Note: the PDK is modified. The flow below ran on ASAP7 with modified .lib files, in which the cells' delays, pin capacitances and power were randomly rescaled. The results are therefore not those of the original ASAP7. The other PDK files (.lef, .gds, wire RC) are unchanged.

**src/rtl/fifo_nibble_packer.sv**
```systemverilog
// Pops nibbles from an upstream FIFO and packs NIBBLES of them into one word on a valid/ready port.
// Define FIFO_NIBBLE_PACKER_PARITY_EN to add the registered out_parity output.
module fifo_nibble_packer #(
    parameter  int unsigned DATA_W  = 4,
    parameter  int unsigned NIBBLES = 2,
    localparam int unsigned OUT_W   = DATA_W * NIBBLES,
    localparam int unsigned CW      = $clog2(NIBBLES + 1)
) (
    input  logic              CLK,
    input  logic              RESET,
    input  logic              empty,
    output logic              ren,
    input  logic [DATA_W-1:0] rdata,
    input  logic              flush,
    output logic [OUT_W-1:0]  out_data,
    output logic [CW-1:0]     out_count,
    output logic              out_valid,
    input  logic              out_ready
`ifdef FIFO_NIBBLE_PACKER_PARITY_EN
    ,
    output logic              out_parity
`endif
);

    localparam int unsigned IW = $clog2(NIBBLES);

    typedef enum logic [0:0] {
        FILL = 1'b0,
        HOLD = 1'b1
    } state_t;

    state_t           state_q, state_d;
    logic [IW-1:0]    idx_q, idx_d;
    logic [OUT_W-1:0] buf_q, buf_d;
    logic [CW-1:0]    count_q, count_d;
    logic             valid_q, valid_d;
    logic             parity_q, parity_d;

    // Pop only while filling; reset gating keeps the FIFO untouched during reset.
    assign ren = ~RESET & (state_q == FILL) & ~empty;

    always_comb begin
        state_d  = state_q;
        idx_d    = idx_q;
        buf_d    = buf_q;
        count_d  = count_q;
        valid_d  = valid_q;
        parity_d = parity_q;
        case (state_q)
            FILL: begin
                for (int i = 0; i < int'(NIBBLES); i++) begin
                    if (ren && (idx_q == IW'(i))) begin
                        buf_d[i*DATA_W +: DATA_W] = rdata;
                    end
                end
                if (ren && ((idx_q == IW'(NIBBLES - 1)) || flush)) begin
                    state_d  = HOLD;
                    valid_d  = 1'b1;
                    count_d  = CW'(idx_q) + CW'(1);
                    idx_d    = '0;
                    parity_d = ^buf_d;
                end else if (ren) begin
                    idx_d = idx_q + IW'(1);
                end else if (flush && (idx_q != '0)) begin
                    // Partial word; a flush with nothing captured is dropped.
                    state_d  = HOLD;
                    valid_d  = 1'b1;
                    count_d  = CW'(idx_q);
                    idx_d    = '0;
                    parity_d = ^buf_d;
                end
            end
            HOLD: begin
                if (valid_q && out_ready) begin
                    state_d  = FILL;
                    valid_d  = 1'b0;
                    buf_d    = '0;
                    count_d  = '0;
                    parity_d = 1'b0;
                end
            end
            default: begin
                state_d = FILL;
            end
        endcase
    end

    always_ff @(posedge CLK) begin
        if (RESET) begin
            state_q  <= FILL;
            idx_q    <= '0;
            buf_q    <= '0;
            count_q  <= '0;
            valid_q  <= 1'b0;
            parity_q <= 1'b0;
        end else begin
            state_q  <= state_d;
            idx_q    <= idx_d;
            buf_q    <= buf_d;
            count_q  <= count_d;
            valid_q  <= valid_d;
            parity_q <= parity_d;
        end
    end

    assign out_data  = buf_q;
    assign out_count = count_q;
    assign out_valid = valid_q;

`ifdef FIFO_NIBBLE_PACKER_PARITY_EN
    assign out_parity = parity_q;
`else
    logic unused_parity;
    assign unused_parity = parity_q;
`endif

endmodule

```
**config.mk**
```make
export PLATFORM = asap7
export DESIGN_NAME = fifo_nibble_packer
export DESIGN_NICKNAME = d
export VERILOG_FILES = /design/src/rtl/fifo_nibble_packer.sv
export SDC_FILE = /design/constraint.sdc
export NUM_CORES = 1
export LEC_CHECK = 0
export ABC_AREA = 1
export BUFFER_PORTS_ARGS = -buffer_cell BUFx2_ASAP7_75t_R
export CAP_MARGIN = 20
export CORE_MARGIN = 1.2
export CORE_UTILIZATION = 55
export CORNER = TC
export CTS_CLUSTER_SIZE = 28
export DETAILED_ROUTE_END_ITERATION = 10
export HOLD_SLACK_MARGIN = 15.0
export MAX_ROUTING_LAYER = M5
export PLACE_DENSITY = 0.82
export SYNTH_ARGS = -nofsm -noshare
export SYNTH_HDL_FRONTEND = slang
export SYNTH_SLANG_ARGS = --single-unit
export TC_NLDM_LIB_FILES = /design/modified/asap7sc7p5t_AO_RVT_TT_nldm_211120.lib /design/modified/asap7sc7p5t_INVBUF_RVT_TT_nldm_220122.lib /design/modified/asap7sc7p5t_OA_RVT_TT_nldm_211120.lib /design/modified/asap7sc7p5t_SIMPLE_RVT_TT_nldm_211120.lib /design/modified/asap7sc7p5t_SEQ_RVT_TT_nldm_220123.lib
```
**constraint.sdc**
```tcl
# times in ps, capacitances in fF
create_clock -name CLK -period 450 [get_ports CLK]
set_input_delay 90 -clock CLK [delete_from_list [all_inputs] [get_ports CLK]]
set_output_delay 90 -clock CLK [all_outputs]
set_load 3 [all_outputs]
```
**asap7_excerpts/config.mk**
```make
# Some lines of asap7/config.mk
# A value set with ?= is a default, which the design's own settings replace.
export DONT_USE_CELLS          = *x1p*_ASAP7* *xp*_ASAP7*
export DONT_USE_CELLS          += SDF* ICG*
export MIN_ROUTING_LAYER       ?= M2
export MIN_CLK_ROUTING_LAYER   ?= M4
export MAX_ROUTING_LAYER       ?= M7
```
**asap7_excerpts/tech.lef**
```lef
# Some lines of asap7/lef/asap7_tech_1x_201209.lef
LAYER M1
  TYPE ROUTING ;
  DIRECTION VERTICAL ;
  PITCH 0.036 ;
  WIDTH 0.018 ;
END M1
LAYER M2
  TYPE ROUTING ;
  DIRECTION HORIZONTAL ;
  WIDTH 0.018 ;
  PITCH 0.045 0.036 ;
END M2
LAYER M3
  TYPE ROUTING ;
  DIRECTION VERTICAL ;
  PITCH 0.036 ;
  WIDTH 0.018 ;
END M3
LAYER M4
  TYPE ROUTING ;
  DIRECTION HORIZONTAL ;
  PITCH 0.048 ;
  WIDTH 0.024 ;
END M4
LAYER M5
  TYPE ROUTING ;
  DIRECTION VERTICAL ;
  PITCH 0.048 ;
  WIDTH 0.024 ;
END M5
LAYER M6
  TYPE ROUTING ;
  DIRECTION HORIZONTAL ;
  PITCH 0.064 ;
  WIDTH 0.032 ;
END M6
LAYER M7
  TYPE ROUTING ;
  DIRECTION VERTICAL ;
  PITCH 0.064 ;
  WIDTH 0.032 ;
  TYPE ROUTING ;
  DIRECTION VERTICAL ;
END M7
# Some lines of asap7/lef/asap7sc7p5t_28_R_1x_220121a.lef
SITE asap7sc7p5t
  CLASS CORE ;
  SIZE 0.054 BY 0.270 ;
END asap7sc7p5t
```
**asap7_excerpts/setRC.tcl**
```tcl
# Some lines of asap7/setRC.tcl
# Resistance in kohm and capacitance in fF, per um of wire. Final timing uses extracted values instead.
set_layer_rc -layer M2 -resistance 4.62311E-02 -capacitance 1.84542E-01
set_layer_rc -layer M3 -resistance 3.63251E-02 -capacitance 1.53955E-01
set_layer_rc -layer M4 -resistance 2.03083E-02 -capacitance 1.89434E-01
set_layer_rc -layer M5 -resistance 1.93005E-02 -capacitance 1.71593E-01
set_layer_rc -layer M6 -resistance 1.18619E-02 -capacitance 1.76146E-01
set_layer_rc -layer M7 -resistance 1.25311E-02 -capacitance 1.47030E-01
set_wire_rc -signal -resistance 3.23151E-02 -capacitance 1.73323E-01
set_wire_rc -clock -resistance 5.13971E-02 -capacitance 1.44549E-01
```
**asap7_excerpts/modified/cells.lib**
```liberty
/* modified .lib: these are not the original PDK's values */
/* Excerpt of the modified library that the flow read. It holds, for a selection of cell families,
   the type with the most instances after synthesis of the first run. Some cells of the worst setup
   path after layout of the first run are included. Delay tables are given for some arcs of that
   path, cut to the rows and columns near its slews and loads. Further tables are examples, with
   their first few index points only. All files have the units and conditions of the first. Other
   cells, attributes and tables are omitted. */
/* /design/modified/asap7sc7p5t_AO_RVT_TT_nldm_211120.lib (modified) */
library (asap7sc7p5t_AO_RVT_TT_nldm_211120) {
  delay_model : table_lookup;
  capacitive_load_unit (1,ff);
  leakage_power_unit : "1pW";
  time_unit : "1ps";
  voltage_unit : "1V";
  nom_voltage : 0.7;
  lu_table_template (delay_template_7x7_x1) {
    variable_1 : input_net_transition;
    variable_2 : total_output_net_capacitance;
  }
  power_lut_template (power_template_7x7_x1) {
    variable_1 : input_transition_time;
    variable_2 : total_output_net_capacitance;
  }
  cell (AOI21x1_ASAP7_75t_R) {
    area : 0.11664;
    leakage_power () {
      value : 220.909;
    }
    pin (Y) {
      direction : output;
      function : "(!A1 * !B) + (!A2 * !B)";
      timing () {
        related_pin : "A1";
        timing_sense : negative_unate;
        timing_type : combinational;
        cell_rise (delay_template_7x7_x1) {
          index_1 ("5, 10");
          index_2 ("0.36, 0.72, 1.44");
          values ( \
            "11.1846, 13.2763, 17.2954", \
            "12.8918, 14.9637, 19.0068" \
          );
        }
      }
      internal_power () {
        related_pin : "B";
        when : "(!A1 * !A2)";
        rise_power (power_template_7x7_x1) {
          index_1 ("5, 10, 20");
          index_2 ("0.36, 0.72, 1.44");
          values ( \
            "0.190243, 0.193203, 0.196815", \
            "0.185934, 0.189616, 0.192946", \
            "0.185737, 0.185692, 0.186847" \
          );
        }
      }
    }
    pin (A1) {
      direction : input;
      capacitance : 1.05689;
    }
    pin (A2) {
      direction : input;
      capacitance : 0.915125;
    }
    pin (B) {
      direction : input;
      capacitance : 1.07765;
    }
  }
}
/* /design/modified/asap7sc7p5t_INVBUF_RVT_TT_nldm_220122.lib (modified) */
library (asap7sc7p5t_INVBUF_RVT_TT_nldm_211120) {
  lu_table_template (delay_template_7x7_x1) {
    variable_1 : input_net_transition;
    variable_2 : total_output_net_capacitance;
  }
  cell (BUFx2_ASAP7_75t_R) {
    area : 0.0729;
    pin (Y) {
      direction : output;
      function : "A";
      timing () {
        related_pin : "A";
        timing_sense : positive_unate;
        timing_type : combinational;
        cell_fall (delay_template_7x7_x1) {
          index_1 ("5, 10");
          index_2 ("2.88, 5.76");
          values ( \
            "32.2766, 40.1707", \
            "34.837, 42.7321" \
          );
        }
      }
    }
    pin (A) {
      direction : input;
      capacitance : 0.438109;
    }
  }
  cell (BUFx6f_ASAP7_75t_R) {
    area : 0.1458;
    leakage_power () {
      value : 511.59;
    }
    pin (Y) {
      direction : output;
      function : "A";
    }
    pin (A) {
      direction : input;
      capacitance : 0.986353;
    }
  }
  cell (INVx1_ASAP7_75t_R) {
    area : 0.04374;
    leakage_power () {
      value : 67.5296;
    }
    pin (Y) {
      direction : output;
      function : "!A";
    }
    pin (A) {
      direction : input;
      capacitance : 0.483544;
    }
  }
  cell (INVx4_ASAP7_75t_R) {
    area : 0.08748;
    pin (Y) {
      direction : output;
      function : "!A";
      timing () {
        related_pin : "A";
        timing_sense : negative_unate;
        timing_type : combinational;
        cell_rise (delay_template_7x7_x1) {
          index_1 ("40, 80, 160");
          index_2 ("2.88, 5.76, 11.52");
          values ( \
            "13.6173, 18.3879, 25.506", \
            "18.3209, 24.8592, 34.7944", \
            "24.7032, 33.8473, 47.6757" \
          );
        }
      }
    }
    pin (A) {
      direction : input;
      capacitance : 1.82243;
    }
  }
}
/* /design/modified/asap7sc7p5t_SIMPLE_RVT_TT_nldm_211120.lib (modified) */
library (asap7sc7p5t_SIMPLE_RVT_TT_nldm_211120) {
  lu_table_template (delay_template_7x7_x1) {
    variable_1 : input_net_transition;
    variable_2 : total_output_net_capacitance;
  }
  power_lut_template (power_template_7x7_x1) {
    variable_1 : input_transition_time;
    variable_2 : total_output_net_capacitance;
  }
  cell (AND3x1_ASAP7_75t_R) {
    area : 0.08748;
    leakage_power () {
      value : 155.17;
    }
    pin (Y) {
      direction : output;
      function : "(A * B * C)";
      timing () {
        related_pin : "A";
        timing_sense : positive_unate;
        timing_type : combinational;
        cell_rise (delay_template_7x7_x1) {
          index_1 ("5, 10");
          index_2 ("0.72, 1.44, 2.88");
          values ( \
            "26.7219, 31.3364, 39.2281", \
            "28.3028, 32.975, 40.7761" \
          );
        }
      }
    }
    pin (A) {
      direction : input;
      capacitance : 0.430521;
    }
    pin (B) {
      direction : input;
      capacitance : 0.403701;
    }
    pin (C) {
      direction : input;
      capacitance : 0.403172;
    }
  }
  cell (NAND2x1_ASAP7_75t_R) {
    area : 0.08748;
    leakage_power () {
      value : 109.483;
    }
    pin (Y) {
      direction : output;
      function : "(!A) + (!B)";
      internal_power () {
        related_pin : "B";
        rise_power (power_template_7x7_x1) {
          index_1 ("5, 10");
          index_2 ("0.72, 1.44");
          values ( \
            "0.151238, 0.157254", \
            "0.145288, 0.150002" \
          );
        }
      }
    }
    pin (A) {
      direction : input;
      capacitance : 0.712932;
    }
    pin (B) {
      direction : input;
      capacitance : 0.713038;
    }
  }
  cell (NAND2x2_ASAP7_75t_R) {
    area : 0.1458;
    pin (Y) {
      direction : output;
      function : "(!A) + (!B)";
      timing () {
        related_pin : "B";
        timing_sense : negative_unate;
        timing_type : combinational;
        cell_rise (delay_template_7x7_x1) {
          index_1 ("20, 40, 80");
          index_2 ("2.88, 5.76, 11.52");
          values ( \
            "18.7804, 25.3096, 38.1264", \
            "25.1375, 33.3911, 46.6331", \
            "34.2966, 45.4095, 62.1631" \
          );
        }
      }
    }
    pin (A) {
      direction : input;
      capacitance : 1.38388;
    }
    pin (B) {
      direction : input;
      capacitance : 1.46845;
    }
  }
  cell (NOR2x2_ASAP7_75t_R) {
    area : 0.1458;
    leakage_power () {
      value : 218.288;
    }
    pin (Y) {
      direction : output;
      function : "(!A * !B)";
      timing () {
        related_pin : "B";
        timing_sense : negative_unate;
        timing_type : combinational;
        cell_fall (delay_template_7x7_x1) {
          index_1 ("20, 40");
          index_2 ("1.44, 2.88");
          values ( \
            "16.9975, 21.5208", \
            "22.2021, 28.4278" \
          );
        }
      }
    }
    pin (A) {
      direction : input;
      capacitance : 1.31294;
    }
    pin (B) {
      direction : input;
      capacitance : 1.39456;
    }
  }
  cell (OR3x1_ASAP7_75t_R) {
    area : 0.08748;
    leakage_power () {
      value : 151.143;
    }
    pin (Y) {
      direction : output;
      function : "(A) + (B) + (C)";
      timing () {
        related_pin : "A";
        timing_sense : positive_unate;
        timing_type : combinational;
        cell_rise (delay_template_7x7_x1) {
          index_1 ("5, 10, 20");
          index_2 ("0.72, 1.44, 2.88");
          values ( \
            "19.5579, 24.0565, 32.6056", \
            "22.0212, 26.5113, 35.0739", \
            "26.2474, 30.7484, 39.3204" \
          );
        }
      }
    }
    pin (A) {
      direction : input;
      capacitance : 0.508698;
    }
    pin (B) {
      direction : input;
      capacitance : 0.475633;
    }
    pin (C) {
      direction : input;
      capacitance : 0.475879;
    }
  }
}
/* /design/modified/asap7sc7p5t_SEQ_RVT_TT_nldm_220123.lib (modified) */
library (asap7sc7p5t_SEQ_RVT_TT_nldm_220123) {
  lu_table_template (delay_template_7x7) {
    variable_1 : input_net_transition;
    variable_2 : total_output_net_capacitance;
  }
  power_lut_template (passive_power_template_7x1) {
    variable_1 : input_transition_time;
  }
  cell (DFFHQNx1_ASAP7_75t_R) {
    area : 0.2916;
    leakage_power () {
      value : 429.608;
    }
    pin (QN) {
      direction : output;
      function : "IQN";
      timing () {
        related_pin : "CLK";
        timing_sense : non_unate;
        timing_type : rising_edge;
        cell_fall (delay_template_7x7) {
          index_1 ("20, 40");
          index_2 ("2.88, 5.76, 11.52");
          values ( \
            "94.6524, 113.048, 143.586", \
            "102.982, 121.381, 151.941" \
          );
        }
      }
    }
    pin (CLK) {
      direction : input;
      capacitance : 0.450999;
      internal_power () {
        when : "(!D * !QN)";
        fall_power (passive_power_template_7x1) {
          index_1 ("5, 10");
          values ( \
            "0.573837, 0.570405" \
          );
        }
      }
    }
    pin (D) {
      direction : input;
      capacitance : 0.530881;
    }
    ff (IQN,IQNN) {
      clocked_on : "CLK";
      next_state : "!D";
    }
  }
}
```
# results with the modified .lib
The excerpt's cells in the synthesized netlist of the first run.
Instances and area: INVx1 (number 21, total area 0.919 µm²); NAND2x1 (number 18, total area 1.575 µm²); DFFHQNx1 (number 13, total area 3.791 µm²); AOI21x1 (number 12, total area 1.400 µm²); NAND2x2 (number 4, total area 0.583 µm²); BUFx6f (number 3, total area 0.437 µm²); NOR2x2 (number 2, total area 0.292 µm²); INVx4 (number 2, total area 0.175 µm²); AND3x1 (number 1, total area 0.087 µm²); OR3x1 (number 1, total area 0.087 µm²); BUFx2 (number 1, total area 0.073 µm²); other types (5) (number 16, total area 2.377 µm²); total (number 94, total area 11.795 µm²).

Slew, load and delay along the final worst setup path of the first run. Loads are pin plus wire capacitance. Wire resistance can move a delay away from a plain table lookup.

Path type: register -> output. Clock arrival at the launching flip-flop: 62.6 ps.

Arc by arc: DFFHQNx1 (timing arc CLK to QN, edges rise to fall, wire delay to the input 0.0 ps, slew at the input 37.0 ps, fanout 10, output load 8.46 fF, arc delay 134.2 ps, arrival at the output 196.7 ps); INVx4 (timing arc A to Y, edges fall to rise, wire delay to the input 0.4 ps, slew at the input 108.6 ps, fanout 2, output load 2.67 fF, arc delay 20.0 ps, arrival at the output 217.1 ps); NOR2x2 (timing arc B to Y, edges rise to fall, wire delay to the input 0.2 ps, slew at the input 23.9 ps, fanout 2, output load 2.59 fF, arc delay 21.8 ps, arrival at the output 239.1 ps); NAND2x2 (timing arc B to Y, edges fall to rise, wire delay to the input 0.2 ps, slew at the input 23.2 ps, fanout 2, output load 3.86 fF, arc delay 22.0 ps, arrival at the output 261.3 ps); INVx5 (timing arc A to Y, edges rise to fall, wire delay to the input 0.3 ps, slew at the input 27.5 ps, fanout 3, output load 2.59 fF, arc delay 8.8 ps, arrival at the output 270.3 ps); BUFx2 (timing arc A to Y, edges fall to fall, wire delay to the input 0.1 ps, slew at the input 9.2 ps, fanout 1, output load 3.14 fF, arc delay 35.0 ps, arrival at the output 305.5 ps).

Arrival: 305.8 ps. Data required time: 360.0 ps. Path slack: 54.2 ps.

# results with the modified .lib
==> key figures, run 1 <==
Timing
  – Slew at the pin closest to its max-slew limit: roughly 130 ps
  – Setup repair after global routing missed its margin: no
  – Max Slew Vio Count: 0
  – # setup viols final: 0
  – Final hold violations: 0
  – Fin crit period: a little under 400 ps
  – Final worst path period share: 0.8795
  – Total negative slack: 0 ps
  – Highest achievable clock rate: about 2.5 GHz
  – Worst setup skew after layout: 3.229 ps
  – Tightest slew margin relative to the limit: 0.5933

Place
  – Number of port buffers: 20
  – Gpl congestion: 0.4922
  – HPWL after detailed placement: 142.9 um
  – Number of placed cells counting well taps: 142

Floorplanning
  – Die X-Extent: 7.030 um
  – Number of ports placed on the die boundary: 21
  – Initial core utilization: 0.6019
  – Core area: 19.60 um^2
  – Die outline area: 49.42 um^2
  – DIE HEIGHT: 7.030 um
  – Standard-cell row count: 16

Route
  – Antenna viol nets, final: 0
  – Post-route M2 wirelength: 71 um
  – DRC: 0
  – Iteration-0 DRC Markers: 13
  – First-pass detailed-route iteration total: 2
  – Sum of M4 wire segment lengths after detailed routing: 7 um
  – Average vias per placed instance: 4.904
  – Routed len/inst: 1.178 um
  – Sum of M3 wire segment lengths after detailed routing: between 80 and 90 um
  – Vias: 716
  – Wirelength, routed: 172 um
  – Highest metal used: M5

Synth
  – Cell area after technology mapping: 11.80 um^2
  – Number of distinct library cells after synthesis: 16
  – Avg Inst Size Synth: 0.1255 um^2
  – Top post-synthesis cells by area: DFFHQNx1, NAND3x1, NAND2x1
  – Cell accounting for the most synthesized area: DFFHQNx1
  – Fraction of the yosys area taken by sequential cells: 0.3214
  – Register bit total from synthesis: 13
  – Top cell type's share of synthesized area: 0.3214
  – Number of synthesis warnings: 1
  – Gate count after technology mapping: 94
  – Synthesized netlist net count: 103

Clock tree
  – Clock transition at the register clock pins on the worst setup and hold paths after CTS: 38 ps
  – Post-CTS Setup Repair Bufs: 0
  – Htree depth: 1
  – Cts-stage hold buffer count: 0
  – CTS tree: done
  – CTS sink cnt: 13
  – Post-CTS sizing: 0
  – Master cell of the clock root buffer: BUFx2
  – Clock latency on the worst-skew pair: between 60 and 70 ps
  – Inserted Clock Buffers: 3
  – CTS max path bufs: 2

Setup path
  – Class of the most critical setup path: reg -> out
  – Element type at the critical path start: flop
  – Data arrival time of the worst path: 306 ps
  – Data required, critical path: approximately 360 ps
  – Endpoint class of the critical path: output port
  – Critical path peak fanout: 10

Cells and area
  – Share of layout cells above drive strength 1: 0.3070
  – Filler-free cell count of the finished design: 146
  – Fillcell total: about 120
  – Total Nets Final: 124
  – Antenna diode count: 0
  – Share of the core filled with cells: 0.7039
  – Sequential cell area: around 3.8 um^2
  – Multi-input gate area in the final layout: 5.963 um^2
  – Layout-stage area growth over the synthesis result: 16.94%

Run
  – MaxCap Viol Count: 0

GRT
  – Maximum number of pins on one net before global-route repair: 13
  – Global-route wire length before repair: 303 um
  – Total Routing Usage GR: 0.06183
  – Total global routing overflow: 0
  – Vias in the first global route: 766

Pwr
  – Maximum resistive drop on vdd: between 0.0015 and 0.002 V
  – Power per standard cell area: 5319 mW/mm^2
  – Total leakage power: 16.72 nW

Worst hold path
  – Hold Path Class: in -> reg

Run status
  – Run status: complete, no violations
==> synth_stat cells, drive strengths merged <==
library cell and n:
NOR2 2, BUF 5, NAND3 11, AOI21 12, NAND2 22, INV 25, AO21 2, DFFHQN 13
AND3 1, OR3 1
==> path summary, 6_finish.rpt <==
check               start      endpoint  slack [ps]  depth (start not counted)
max               state_q           ren          54                          5
min              rdata[1]   out_data[5]          67                          5
max reg2reg       state_q   out_data[2]         138                          3
min reg2reg  out_count[0]  out_count[0]          88                          3
==> power breakdown <==
group / internal, mW / switching, mW
Clock: 0.00713 / 0.0113
Combinational: 0.00615 / 0.0109
Sequential: 0.0366 / 0.00126
==> metrics by stage <==
stage	hold WS [ps]	cell area [um^2]	total power, mW	setup slack (ps)
CTS	67.30	13.79	0.07402	51.85
detailed placement	89.47	13.50	0.05668	133.6
floorplan	101.6	11.80	0.05430	188.0
global placement	88.62	13.50	0.05645	135.7
finish	67.07	13.79	0.07336	54.21
global route	66.43	13.79	0.07619	41.81
==> flip-flops by register name, summed over array words and instances (netlist names) <==
| register | cells |
|---|---|
| idx_q | 1 |
| out_count | 2 |
| out_data | 8 |
| out_valid | 1 |
| state_q | 1 |
==> placed cells by master, fill, tap and decap left out <==
master | synthesis | final
BUFx2 | 1 | 23
INVx1 | 21 | 21
NAND2x1 | 18 | 18
DFFHQNx1 | 13 | 13
AOI21x1 | 12 | 12
NAND3x1 | 11 | 11
NAND2x2 | 4 | 4
INVx4 | 2 | 2
NOR2x2 | 2 | 2
INVx3 | 1 | 2
AO21x1 | 2 | 2
INVx5 | 1 | 1
OR3x1 | 1 | 1
AND3x1 | 1 | 1
BUFx3 | 0 | 1
==> final cells by class <==
| cell class | instances | share of cell area |
|---|---|---|
| clock buffers | 3 | 0.01586 |
| clock inverters | 1 | 0.005285 |
| inverters | 25 | 0.09197 |
| multi-input cells | 51 | 0.4323 |
| flip-flops and latches | 13 | 0.2748 |
| well taps | 32 | 0.06765 |
| repair buffers | 21 | 0.1121 |
==> kinds of logic (layout without fill, tap and decap cells) <==
family,after synthesis,after routing,share of synthesized area
buffers and inverters,30,50,0.1731
AO/OA/AOI/OAI,14,14,0.1335
flip-flops,13,13,0.3214
AND/OR/NAND/NOR,37,37,0.3721
==> worst max-delay path: stages, from the launching register on <==
cell      delay (ps)
DFFHQNx1         134
INVx4             20
NOR2x2            22
NAND2x2           22
INVx5              9
BUFx2             35
==> layer usage <==
metal / vias to the layer above / global-route usage
M1: 318 / -
M6: 0 / -
M7: - / -
M5: 0 / 0.02243
M3: 30 / 0.09389
M2: 355 / 0.1005
M4: 13 / 0.01430
No activity file was read; power rests on OpenSTA's default activity.
==> run 2, diff against run 1 <==
--- a/config.mk
+++ b/config.mk
@@ -5,7 +5,7 @@
 export SDC_FILE = /design/constraint.sdc
 export NUM_CORES = 1
 export LEC_CHECK = 0
-export ABC_AREA = 1
+export ABC_CLOCK_PERIOD_IN_PS = 450
 export BUFFER_PORTS_ARGS = -buffer_cell BUFx2_ASAP7_75t_R
 export CAP_MARGIN = 20
 export CORE_MARGIN = 1.2
@@ -15,7 +15,7 @@
 export DETAILED_ROUTE_END_ITERATION = 10
 export HOLD_SLACK_MARGIN = 15.0
 export MAX_ROUTING_LAYER = M5
-export PLACE_DENSITY = 0.82
+export PLACE_DENSITY = 0.83
 export SYNTH_ARGS = -nofsm -noshare
 export SYNTH_HDL_FRONTEND = slang
 export SYNTH_SLANG_ARGS = --single-unit
# results with the modified .lib
==> run 2 against run 1 <==
  * Sequential cell count stayed put
  * Area after synthesis decreased by 15%
  * Final cell count is 8.2% lower
  * Routed wire length fell by 7.6%
  * Maximum frequency is 11% higher
  * Setup slack improved by 41 ps
  * Clock-buffer cell count grew 1
  * Clock power is 9% higher
  * Power down 4.9%
  * Combinational power fell by 28%
  * Critical path depth decreased by 3
  * Critical endpoint unchanged
  * Largest power group unchanged
==> key figures, run 2 <==
Clock tree
  – Clock transition at the register clock pins on the worst setup and hold paths after CTS: 35 ps (was 38 ps)
  – Htree depth: 1 (unchanged)
  – Post-CTS Setup Repair Bufs: 0 (unchanged)
  – CTS max path bufs: 2 (unchanged)
  – Post-CTS sizing: 0 (unchanged)
  – Master cell of the clock root buffer: BUFx2 (unchanged)
  – CTS tree: done (unchanged)
  – CTS sink cnt: 13 (unchanged)
  – Cts-stage hold buffer count: 0 (unchanged)
  – Clock latency on the worst-skew pair: 62 ps (was 63 ps)
  – Inserted Clock Buffers: 3 (unchanged)

Timing
  – Final-layout worst hold slack: 41.40 ps (was 67.07 ps)
  – Setup repair after global routing missed its margin: no (unchanged)
  – Highest achievable clock rate: 2.817 GHz (was 2.527 GHz)
  – Worst setup skew after layout: 3.716 ps (was 3.229 ps)
  – Total negative slack: 0 ps (unchanged)
  – Slew at the pin closest to its max-slew limit: 90.04 ps (was 130.1 ps)
  – Fin crit period: 355.0 ps (was 395.8 ps)
  – Final hold violations: 0 (unchanged)
  – Tightest slew margin relative to the limit: 0.7186 (was 0.5933)
  – Max Slew Vio Count: 0 (unchanged)
  – Final worst path period share: 0.7888 (was 0.8795)
  – # setup viols final: 0 (unchanged)

Cells and area
  – Antenna diode count: 0 (unchanged)
  – Share of layout cells above drive strength 1: 0.3462 (was 0.3070)
  – Filler-free cell count of the finished design: 134 (was 146)
  – Number of flip-flops in the largest register: 8 (unchanged)
  – Highest-count cells in the layout ignoring fill and taps: BUFx2, INVx1, DFFHQNx1, AOI21x1, NAND2x1 (was BUFx2, INVx1, NAND2x1, DFFHQNx1, AOI21x1)
  – Total Nets Final: 114 (was 124)
  – Most common cell after layout, fill and taps aside: BUFx2 (unchanged)
  – Layout-stage area growth over the synthesis result: 21.31% (was 16.94%)

Place
  – Number of port buffers: 20 (unchanged)
  – Number of placed cells counting well taps: 130 (was 142)
  – Gpl congestion: 0.5194 (was 0.4922)
  – HPWL after detailed placement: 127.8 um (was 142.9 um)

Route
  – Vias: 701 (was 716)
  – Average vias per placed instance: 5.231 (was 4.904)
  – DRC: 0 (unchanged)
  – Routed len/inst: 1.187 um (was 1.178 um)
  – First-pass detailed-route iteration total: 2 (unchanged)
  – Iteration-0 DRC Markers: 14 (was 13)
  – Wirelength, routed: 159 um (was 172 um)
  – Antenna viol nets, final: 0 (unchanged)

Synth
  – Most numerous cell in the Yosys netlist: INVx1 (unchanged)
  – Register bit total from synthesis: 13 (unchanged)
  – Most used DFF post-synth: DFFHQNx1 (unchanged)
  – Top cell type's share of synthesized area: 0.3768 (was 0.3214)
  – Proportion of register bits with asynchronous set or reset after synthesis: 0 (unchanged)
  – Synthesized netlist net count: 94 (was 103)
  – Cell area after technology mapping: 10.06 um^2 (was 11.80 um^2)
  – Cell accounting for the most synthesized area: DFFHQNx1 (unchanged)
  – List of most frequent post-synthesis cells: INVx1, DFFHQNx1, AOI21x1, NAND2x1, OR3x1 (was INVx1, NAND2x1, DFFHQNx1, AOI21x1, NAND3x1)
  – Gate count after technology mapping: 85 (was 94)
  – Number of distinct library cells after synthesis: 19 (was 16)
  – Avg Inst Size Synth: 0.1184 um^2 (was 0.1255 um^2)
  – Number of synthesis warnings: 1 (unchanged)
  – Fraction of the yosys area taken by sequential cells: 0.3768 (was 0.3214)
  – Top post-synthesis cells by area: DFFHQNx1, AOI21x1, NAND2x1 (was DFFHQNx1, NAND3x1, NAND2x1)

Pwr
  – Switching power total: 0.01869 mW (was 0.02342 mW)
  – Total leakage power: 16.20 nW (was 16.72 nW)
  – Sequential cell fraction of total power: 0.536 (was 0.517)
  – Power share of the combinational group: 0.176 (was 0.232)
  – Switching Fraction: 0.2678 (was 0.3193)
  – Maximum resistive drop on vdd: 0.001801 V (was 0.001681 V)
  – Power per standard cell area: 5718 mW/mm^2 (was 5319 mW/mm^2)
  – Clk pwr share: 0.288 (was 0.251)
  – Internal Dissipation: 0.05108 mW (was 0.04992 mW)

GRT
  – Total global routing overflow: 0 (unchanged)
  – Vias in the first global route: 685 (was 766)
  – Total Routing Usage GR: 0.06342 (was 0.06183)
  – Global-route wire length before repair: 274 um (was 303 um)
  – Maximum number of pins on one net before global-route repair: 13 (unchanged)

Floorplanning
  – Standard-cell row count: 15 (was 16)
  – Number of ports placed on the die boundary: 21 (unchanged)
  – Initial core utilization: 0.5897 (was 0.6019)
  – Die X-Extent: 6.676 um (was 7.030 um)
  – Core area: 17.06 um^2 (was 19.60 um^2)
  – Die outline area: 44.57 um^2 (was 49.42 um^2)
  – DIE HEIGHT: 6.676 um (was 7.030 um)

Run
  – MaxCap Viol Count: 0 (unchanged)

Run status
  – Run status: complete, no violations (unchanged)

Setup path
  – Element type at the critical path start: flop (unchanged)
  – Data arrival time of the worst path: 265 ps (was 306 ps)
  – Class of the most critical setup path: reg -> out (unchanged)
  – Data required, critical path: 360 ps (about the same)
  – Critical path peak fanout: 11 (was 10)
  – Endpoint class of the critical path: output port (unchanged)

Worst hold path
  – Hold Path Class: in -> reg (unchanged)
==> run 2: path summary, 6_finish.rpt <==
path               start      endpoint  slack (ps)  cells past startpoint
max              state_q           ren          95                      2
min                RESET         idx_q          41                      2
max reg2reg      state_q  out_count[1]         133                      4
min reg2reg  out_data[7]   out_data[7]          97                      2
==> run 2: area by class of cell <==
type	count	area (um^2)
inverters	16	0.7144
well taps	30	0.8748
fillers	89	4.855
flip-flops and latches	13	3.791
multi-input cells	50	4.957
clock buffers	4	0.3208
repair buffers	21	1.545
==> run 2: kinds of logic (layout without fill, tap and decap cells) <==
kind of cell | after synthesis | after routing | synth area share
AOI/OAI and AO/OA | 15 | 15 | 0.1725
DFF | 13 | 13 | 0.3768
adders and majority gates | 1 | 1 | 0.01304
buffers and inverters | 22 | 41 | 0.1304
and+or+nand+nor | 34 | 34 | 0.3072
==> run 2: per-layer routing <==
metal / vias up / routed length [um] / GRT usage
M7: - / 0 / -
M6: 0 / 0 / -
M2: 351 / 66 / 0.1046
M5: 0 / 10 / 0.02994
M4: 12 / 11 / 0.01843
M3: 30 / 71 / 0.08718
M1: 308 / - / -
==> run 2: metrics by stage <==
step	power (mW)	util	area, um^2	setup WS, ps
after global routing	0.07197	0.7154	12.20	82.57
after detailed placement	0.05131	0.6966	11.88	135.0
after floorplan	0.04868	-	10.06	162.1
after CTS	0.07000	0.7154	12.20	93.52
after global placement	0.05118	0.6966	11.88	139.4
final	0.06978	0.7154	12.20	95.02
==> run 2: power by group through the flow <==
stage               Sequential (mW)  Combinational, mW  Clock [mW]
floorplan                    0.0384             0.0103           0
global placement             0.0389             0.0123           0
detailed placement           0.0389             0.0124           0
CTS                          0.0374             0.0124      0.0202
global route                 0.0375             0.0131      0.0214
finish                       0.0374             0.0123      0.0201
==> run 2: worst max-delay path, stage by stage, from the launching register on <==
cell and delay, ps:
DFFHQNx1 117, AND2x2 48, BUFx2 37
